==> src/rtl/cpu_mode_loader_if.sv <==
// Loader-side memory port: address, write strobe/data, read enable and
// read data, plus the ownership select that hands the port to the CPU.
interface cpu_mode_loader_if #(
  parameter int ADDR_W = 16,
  parameter int DATA_W = 8
);
  logic              mem_sel;
  logic [ADDR_W-1:0] ld_addr;
  logic [DATA_W-1:0] ld_wdata;
  logic              ld_we;
  logic              ld_re;
  logic [DATA_W-1:0] ld_rdata;

  modport master (
    output mem_sel,
    output ld_addr,
    output ld_wdata,
    output ld_we,
    output ld_re,
    input  ld_rdata
  );

  modport slave (
    input  mem_sel,
    input  ld_addr,
    input  ld_wdata,
    input  ld_we,
    input  ld_re,
    output ld_rdata
  );
endinterface

==> src/rtl/cpu_mode_loader.sv <==
// Front-panel mode sequencer and program loader (IDLE/IN/CHECK/RUN).
// Define LOADER_CHECKSUM_EN to build the running checksum of loaded bytes.
module cpu_mode_loader #(
  parameter int ADDR_W       = 16,
  parameter int DATA_W       = 8,
  parameter int DEBOUNCE_CYC = 4
) (
  input  logic              clk,
  input  logic              reset,
  input  logic              mode_btn,
  input  logic              step_btn,
  input  logic [DATA_W-1:0] sw_data,
  output logic [1:0]        cpu_state,
  output logic [DATA_W-1:0] disp_data,
  output logic [DATA_W-1:0] chksum,
  cpu_mode_loader_if.master mem
);

  localparam int CNT_W = (DEBOUNCE_CYC < 2) ? 1
                       : $clog2(DEBOUNCE_CYC + 1);
  localparam logic [CNT_W-1:0] CNT_TOP =
    CNT_W'(DEBOUNCE_CYC - 1);

  typedef enum logic [1:0] {
    S_IDLE  = 2'b00,
    S_IN    = 2'b01,
    S_CHECK = 2'b10,
    S_RUN   = 2'b11
  } state_e;

  // Bit 0 is the mode button, bit 1 the step button.
  logic [1:0] btn_raw;
  logic [1:0] sync1_q;
  logic [1:0] sync2_q;
  logic [1:0] lvl_q;
  logic [1:0] lvl_d;
  logic [1:0] pulse_q;
  logic [1:0] pulse_d;
  logic [1:0][CNT_W-1:0] cnt_q;
  logic [1:0][CNT_W-1:0] cnt_d;

  assign btn_raw = {step_btn, mode_btn};

  always_comb begin
    lvl_d   = lvl_q;
    pulse_d = '0;
    cnt_d   = '0;
    for (int i = 0; i < 2; i++) begin
      if (sync2_q[i] != lvl_q[i]) begin
        if (cnt_q[i] == CNT_TOP) begin
          lvl_d[i]   = sync2_q[i];
          pulse_d[i] = sync2_q[i];
        end else begin
          cnt_d[i] = cnt_q[i] + 1'b1;
        end
      end
    end
  end

  always_ff @(posedge clk or negedge reset) begin
    if (!reset) begin
      sync1_q <= '0;
      sync2_q <= '0;
      lvl_q   <= '0;
      pulse_q <= '0;
      cnt_q   <= '0;
    end else begin
      sync1_q <= btn_raw;
      sync2_q <= sync1_q;
      lvl_q   <= lvl_d;
      pulse_q <= pulse_d;
      cnt_q   <= cnt_d;
    end
  end

  logic mode_p;
  logic step_p;

  // A mode press wins over a simultaneous step press.
  assign mode_p = pulse_q[0];
  assign step_p = pulse_q[1] & ~pulse_q[0];

  state_e            state_q;
  state_e            state_d;
  logic [ADDR_W-1:0] addr_q;
  logic [ADDR_W-1:0] addr_d;
  logic [DATA_W-1:0] wdata_q;
  logic [DATA_W-1:0] wdata_d;
  logic              we_q;
  logic              we_d;
  logic [DATA_W-1:0] disp_q;
  logic [DATA_W-1:0] disp_d;

  always_comb begin
    state_d = state_q;
    addr_d  = addr_q;
    wdata_d = wdata_q;
    we_d    = 1'b0;
    disp_d  = disp_q;
    // A pending write always completes and advances the address.
    if (we_q) begin
      addr_d = addr_q + 1'b1;
    end
    unique case (state_q)
      S_IDLE: begin
        if (mode_p) begin
          state_d = S_IN;
          addr_d  = '0;
        end
      end
      S_IN: begin
        if (mode_p) begin
          state_d = S_CHECK;
          addr_d  = '0;
        end else if (step_p) begin
          wdata_d = sw_data;
          we_d    = 1'b1;
        end
      end
      S_CHECK: begin
        disp_d = mem.ld_rdata;
        if (mode_p) begin
          state_d = S_RUN;
        end else if (step_p) begin
          addr_d = addr_q + 1'b1;
        end
      end
      S_RUN: begin
        if (mode_p) begin
          state_d = S_IDLE;
        end
      end
      default: state_d = S_IDLE;
    endcase
  end

  always_ff @(posedge clk or negedge reset) begin
    if (!reset) begin
      state_q <= S_IDLE;
      addr_q  <= '0;
      wdata_q <= '0;
      we_q    <= 1'b0;
      disp_q  <= '0;
    end else begin
      state_q <= state_d;
      addr_q  <= addr_d;
      wdata_q <= wdata_d;
      we_q    <= we_d;
      disp_q  <= disp_d;
    end
  end

  assign cpu_state    = state_q;
  assign disp_data    = disp_q;
  assign mem.mem_sel  = (state_q != S_RUN);
  assign mem.ld_re    = (state_q == S_CHECK);
  assign mem.ld_we    = we_q;
  assign mem.ld_addr  = addr_q;
  assign mem.ld_wdata = wdata_q;

`ifdef LOADER_CHECKSUM_EN
  logic [DATA_W-1:0] chk_q;
  logic [DATA_W-1:0] chk_d;
  logic              chk_clr;

  assign chk_clr = (state_q == S_IDLE) & mode_p;

  always_comb begin
    chk_d = chk_q;
    if (chk_clr) begin
      chk_d = '0;
    end else if (we_q) begin
      chk_d = chk_q + wdata_q;
    end
  end

  always_ff @(posedge clk or negedge reset) begin
    if (!reset) begin
      chk_q <= '0;
    end else begin
      chk_q <= chk_d;
    end
  end

  assign chksum = chk_q;
`else
  assign chksum = '0;
`endif

endmodule

==> src/flat_wrapper.sv <==
// flat-port wrapper written by rule: the top's interface ports become plain ports
module cpu_mode_loader_flat 
#(
  parameter int ADDR_W       = 16,
  parameter int DATA_W       = 8,
  parameter int DEBOUNCE_CYC = 4
)
  (clk, reset, mode_btn, step_btn, sw_data, cpu_state, disp_data, chksum, mem_mem_sel, mem_ld_addr, mem_ld_wdata, mem_ld_we, mem_ld_re, mem_ld_rdata);
  cpu_mode_loader_if #(.ADDR_W(ADDR_W), .DATA_W(DATA_W)) mem_i ();
  input  logic clk;
  input  logic reset;
  input  logic mode_btn;
  input  logic step_btn;
  input  logic [DATA_W-1:0] sw_data;
  output logic [1:0] cpu_state;
  output logic [DATA_W-1:0] disp_data;
  output logic [DATA_W-1:0] chksum;
  output wire logic [$bits(mem_i.mem_sel)-1:0] mem_mem_sel;
  output wire logic [$bits(mem_i.ld_addr)-1:0] mem_ld_addr;
  output wire logic [$bits(mem_i.ld_wdata)-1:0] mem_ld_wdata;
  output wire logic [$bits(mem_i.ld_we)-1:0] mem_ld_we;
  output wire logic [$bits(mem_i.ld_re)-1:0] mem_ld_re;
  input wire logic [$bits(mem_i.ld_rdata)-1:0] mem_ld_rdata;
  assign mem_mem_sel = mem_i.mem_sel;
  assign mem_ld_addr = mem_i.ld_addr;
  assign mem_ld_wdata = mem_i.ld_wdata;
  assign mem_ld_we = mem_i.ld_we;
  assign mem_ld_re = mem_i.ld_re;
  assign mem_i.ld_rdata = mem_ld_rdata;
  cpu_mode_loader #(.ADDR_W(ADDR_W), .DATA_W(DATA_W), .DEBOUNCE_CYC(DEBOUNCE_CYC)) u_core (.clk(clk), .reset(reset), .mode_btn(mode_btn), .step_btn(step_btn), .sw_data(sw_data), .cpu_state(cpu_state), .disp_data(disp_data), .chksum(chksum), .mem(mem_i));
endmodule
==> config.mk <==
export PLATFORM = ihp-sg13g2
export DESIGN_NAME = cpu_mode_loader_flat
export DESIGN_NICKNAME = d
export VERILOG_FILES = /design/src/rtl/cpu_mode_loader_if.sv /design/src/rtl/cpu_mode_loader.sv /design/src/flat_wrapper.sv
export SDC_FILE = /design/constraint.sdc
export NUM_CORES = 1
export LEC_CHECK = 0
export BUFFER_PORTS_ARGS = -buffer_cell sg13g2_buf_2
export CAP_MARGIN = 0
export CORE_UTILIZATION = 30
export CTS_CLUSTER_DIAMETER = 60
export CTS_CLUSTER_SIZE = 8
export DETAILED_ROUTE_END_ITERATION = 10
export SYNTH_ARGS = -nofsm -noshare
export SYNTH_HDL_FRONTEND = slang
export SYNTH_SLANG_ARGS = --single-unit
==> constraint.sdc <==
create_clock -name clk -period 1.31 [get_ports clk]
set_input_delay 0.131 -clock clk [delete_from_list [all_inputs] [get_ports clk]]
set_output_delay 0.131 -clock clk [all_outputs]
set_load 0.005 [all_outputs]
== After elaboration in Yosys (flattened, before gate mapping) ==
Cells that the tools add are included.

* Register bits after elaboration: 49
* Bits of input ports: 20
* Output and inout port bits: 45
* Word-level logic and storage cells: 56

* Add/sub/neg operators: 3
* Eq/ne operators: 12
* Muxes and demuxes: 21
* Bitwise gates (word level): 2
* Reductions and logical operators: 6

{| class="wikitable"
|+ Operators with widths
! kind !! number
|-
| 16-bit 2-to-1 mux || 4
|-
| 16-bit case mux with 2 select lines || 1
|-
| 16-bit by 1-bit adder with 16-bit output (second input constant) || 1
|-
| 3-bit 2-to-1 mux || 4
|-
| 2-bit 2-to-1 mux || 4
|-
| 2-bit by 1-bit != test with 1-bit output (second input constant) || 4
|-
| 2-bit case mux with 4 select lines || 1
|-
| 1-bit 2-to-1 mux || 7
|-
| 3-bit by 1-bit adder with 3-bit output (second input constant) || 2
|-
| 3-bit by 2-bit equality test with 1-bit output (second input constant) || 2
|-
| 2-bit equality test (second input constant) || 2
|-
| 2-bit AND reduction || 2
|-
| 4-bit AND reduction || 1
|-
| 3-bit AND reduction || 1
|-
| 2-bit by 1-bit equality test with 1-bit output (second input constant) || 1
|-
| 2-bit logical NOT || 1
|-
| 1-bit != test || 2
|-
| 2-bit != test (second input constant) || 1
|-
| 2-bit OR reduction || 1
|-
| 1-bit bitwise AND || 1
|-
| 1-bit inverter || 1
|}

== Depth between registers and ports, before layout ==
* Depth in word-level cells: 5
* Gate-level depth with buffers: 5
* Gate-level depth less buffers: 4

== Worst setup path before layout ==
OpenSTA, ideal clock, no wires.

* Kind: reg-to-reg
* Start: register u_core.addr_q[5], in the netlist u_core.mem.ld_addr[5]
* End: register u_core.addr_q[10], in the netlist u_core.mem.ld_addr[10]
* Library setup time: 0.122 ns
* Arrival: 0.912 ns
* Data required time: 1.188 ns
* Path slack: 0.277 ns
* Cell stages (with the launch flop): 5
* Buffers on the path: 0
* Clock period less this slack: 1.033 ns
* Path through: dfrbpq_1 -> and4_1 -> nand4_1 -> nor3_1 -> mux2_1

* Word-level cells in the longest chain between the ends: 5
* Elaborated cells on any way between the ends: 6
* Classes of those cells: add/sub (1); mux (5)

{| class="wikitable"
|+ RTL lines
! item !! line !! text
|-
| start: declaration || cpu_mode_loader.sv:85 || <nowiki>logic [ADDR_W-1:0] addr_q;</nowiki>
|-
| start signal: assignment || cpu_mode_loader.sv:146 || <nowiki>addr_q <= addr_d;</nowiki>
|-
| 16-bit by 1-bit adder with 16-bit output (*) || cpu_mode_loader.sv:102, cpu_mode_loader.sv:125 ||
|-
| 16-bit 2-to-1 mux || cpu_mode_loader.sv:101 || <nowiki>if (we_q) begin</nowiki>
|-
| 16-bit 2-to-1 mux || cpu_mode_loader.sv:124 || <nowiki>end else if (step_p) begin</nowiki>
|-
| 16-bit 2-to-1 mux || cpu_mode_loader.sv:122 || <nowiki>if (mode_p) begin</nowiki>
|-
| 16-bit case mux with 2 select lines (*) || cpu_mode_loader.sv:104 || <nowiki>unique case (state_q)</nowiki>
|-
| via u_core.addr_d[10] || cpu_mode_loader.sv:86 || <nowiki>logic [ADDR_W-1:0] addr_d;</nowiki>
|}

Mark *: on every way through the listed nets, which the timed path passes. The rest lies on a longest branch.
A chain may end at the register's enable or synchronous reset.

== Worst setup path after layout ==
* Start: register u_core.addr_q[5], in the netlist u_core.mem.ld_addr[5]
* End: register u_core.addr_q[9], in the netlist u_core.mem.ld_addr[9]

Same word-level chain as after synthesis.

==> impl_metrics.py <==
metrics = {
    "outcome": {
        "status": "finished clean",
    },
    "sta": {
        "timing.hold.ws_ns": 0.0881,
        "drv_fanout": 0,
        "fin_skew_ns": 0.00221,
        "worstMarginPinSlew_ns": 0.339,
        "drv_slew": 0,
        "relSlewSlack": 0.865,
        "finalCriticalPeriod_ns": 1.22,
        "rsz0062_at_grt": "no",
        "setup_viol": 0,
        "setup-tns-final_ns": 0,
        "period_share": 0.929,
        "hold_violations": 0,
        "fmax_ghz": 0.822,
    },
    "floorplanning": {
        "dieArea_mm2": 0.0225,
        "start_util": 0.306,
        "core_area_mm2": 0.0130,
        "tap_cells": 0,
        "io_pins": 65,
        "die_height_um": 150,
        "die_w_um": 150,
        "rows": 30,
    },
    "yosys": {
        "netlist.area_leader.share": 0.603,
        "seq_area_frac_synth": 0.603,
        "synthMostInstantiatedCell": "dfrbpq_1",
        "synth.ff_latch_count": 49,
        "synth_area_mm2": 0.00398,
        "synthDistinctLibCells": 26,
        "synthFlopType": "dfrbpq_1",
        "postSynthCellCount": 193,
        "yosys-top-cells-area": "dfrbpq_1 (60%), mux2_1 (14%), nor2_1 (4.0%)",
        "syn_area_per_cell_um2": 20.6,
        "synth_top_area_cell": "dfrbpq_1",
        "synth.top_cells.by_count": "dfrbpq_1 (49), mux2_1 (30), nor2_1 (22)",
        "ys_warn_count": 1,
    },
    "power": {
        "p_leak_nw": 535,
        "power_mw": 3.80,
        "ir_drop_uv": 9880,
        "power.density_mw_per_mm2": 794,
    },
    "setup_path": {
        "reg2reg_depth": 4,
        "cp-end-kind": "flop",
        "worstPathCellList": "and4_1, nand4_1, nor3_1, mux2_1",
        "regToRegSetupSlack_ns": 0.09,
        "cp_slowest_stage_delay_ns": 0.28,
        "required_ns": 1.43,
        "cp_max_fo": 6,
        "cp_top_family": "simple AND/OR/NAND/NOR gates",
        "cp_num_cells": 4,
        "crit_path_start_kind": "flop",
        "path_buf_inv": 0,
        "crit_slowest_cell": "nand4_1",
        "r2r_end": "u_core.mem.ld_addr[9]",
        "timing.rr.start": "u_core.mem.ld_addr[5]",
        "critPathKind": "flop to flop",
        "arrival_ns": 1.33,
    },
    "routing": {
        "drtIter0Drc": 60,
        "wl_mm": 7.05,
        "dr_total_vias": 1486,
        "drtPass1Iterations": 4,
        "vias_per_cell": 5.31,
        "wl_per_cell_um": 25.2,
        "drc": 0,
        "drtAntennaViolNets": 0,
    },
    "clock_tree": {
        "cts.htree.levels": 3,
        "clk_path_buf_depth": 2,
        "clkTransAtPathRegs_ns": 0.05,
        "ctsRootBufferMaster": "buf_4",
        "cts_made_buffers": 9,
        "cts.sinks": 49,
        "clk_latency_ns": 0.23,
        "cts_tree": "done",
    },
    "finish": {
        "drive_gt1_frac": 0.264,
        "fillCellCount": 826,
        "nNetsFinal": 295,
        "area_growth_pct": 20.4,
        "finalInstanceArea_mm2": 0.00479,
        "diodes": 0,
    },
    "placement": {
        "dpl_cell_area_mm2": 0.00456,
        "portBuffers": 56,
        "dp_hpwl_mm": 5.59,
        "gp_congestion": 0.491,
    },
    "hold_path": {
        "hp-class": "input pin to flop",
        "min_from": "sw_data[3]",
        "holdPathEnd": "u_core.mem.ld_wdata[3]",
        "whs_path_depth": 2,
    },
    "job": {
        "max_cap_viol_count": 0,
    },
    "global_route": {
        "grt_pass1_vias": 1641,
        "grt_max_degree": 9,
        "grt_use_total": 0.0440,
        "overflow": 0,
        "grt_pass1_wl_mm": 10.8,
        "antenna_found_initial": 0,
    },
}
## placed cells by master (no fill, tap or decap), types with 2 or more instances in the layout
| cell type | count |
|---|---|
| nor2_1 | 22 |
| nand3b_1 | 3 |
| nor2b_1 | 11 |
| buf_4 | 10 |
| mux2_1 | 30 |
| dfrbpq_1 | 49 |
| buf_2 | 59 |
| xnor2_1 | 5 |
| nor4_1 | 6 |
| and4_1 | 2 |
| nor4_2 | 2 |
| buf_1 | 17 |
| a21oi_1 | 5 |
| nand2_1 | 9 |
| inv_1 | 17 |
| nand4_1 | 3 |
| nor2b_2 | 2 |
| tielo | 8 |
| dlygate4sd3_1 | 2 |
| o21ai_1 | 3 |
| nand3_1 | 4 |
| nor3_1 | 5 |
## worst max path at each step
stage                                     start                      to  slack, ns
after CTS                 u_core.mem.ld_addr[5]   u_core.mem.ld_addr[9]       0.09
after floorplan           u_core.mem.ld_addr[5]  u_core.mem.ld_addr[10]       0.28
after global routing      u_core.mem.ld_addr[5]  u_core.mem.ld_addr[11]       0.02
after detailed placement  u_core.mem.ld_addr[5]   u_core.mem.ld_addr[9]       0.10
final                     u_core.mem.ld_addr[5]   u_core.mem.ld_addr[9]       0.09
after global placement    u_core.mem.ld_addr[5]  u_core.mem.ld_addr[10]       0.16
## layer usage
| metal | global-route usage | vias to the layer above | wire, um |
|---|---|---|---|
| Metal4 | 0 | 0 | 39 |
| Metal1 | - | 856 | - |
| Metal3 | 0.0750 | 8 | 3060 |
| Metal5 | 0 | - | 0 |
| Metal2 | 0.104 | 622 | 3950 |
## power breakdown
| group | internal, mW | switching, mW | total (mW) |
|---|---|---|---|
| Sequential | 2.47 | 0.141 | 2.61 |
| Clock | 0.269 | 0.320 | 0.589 |
| Combinational | 0.367 | 0.240 | 0.607 |
| Total | 3.10 | 0.701 | 3.80 |
## worst register-to-register path, stage by stage (launching register included)
cell	delay [ns]
dfrbpq_1	0.25
and4_1	0.19
nand4_1	0.28
nor3_1	0.19
mux2_1	0.20
## area by class of cell
| cell class | instances | area, um^2 | share of cell area |
|---|---|---|---|
| clock buffers | 9 | 131 | 0.0273 |
| clock inverters | 7 | 38.1 | 0.00795 |
| inverters | 10 | 54.4 | 0.0114 |
| multi-input cells | 118 | 1400 | 0.293 |
| flip-flops and latches | 49 | 2400 | 0.501 |
| tie cells | 8 | 58.1 | 0.0121 |
| repair buffers | 79 | 706 | 0.147 |
## repair_timing
| item | CTS | global route |
|---|---|---|
| setup buffers | 0 | 3 |
| setup endpoints to repair | 0 | 2 |
| hold buffers | 2 | 0 |
| hold endpoints to repair | 2 | 0 |
| gates resized for setup | 0 | 1 |
## stage by stage
step / setup slack (ns) / instances / util
2_1_floorplan: 0.277 / 200 / -
3_3_place_gp: 0.161 / 259 / 0.350
3_5_place_dp: 0.105 / 259 / 0.350
4_1_cts: 0.0873 / 277 / 0.366
5_1_grt: 0.0211 / 280 / 0.368
6_report: 0.0935 / 280 / 0.368
## kinds of logic after synthesis
group                     synth area share
and+or+nand+nor                      0.166
DFF                                  0.603
muxes                                0.137
buffers and inverters               0.0420
AOI/OAI and AO/OA                   0.0278
xor gates and xnor gates            0.0219
other                              0.00182
## flip-flops by register name, summed over array words and instances, names as in the netlist
register             cells
u_core.sync1_q           2
u_core.pulse_q           2
u_core.mem.ld_addr      16
u_core.sync2_q           2
u_core.lvl_q             2
u_core.cnt_q             6
u_core.mem.ld_we         1
u_core.cpu_state         2
u_core.disp_data         8
u_core.mem.ld_wdata      8
Note: power is estimated with default switching activity, not from simulation.
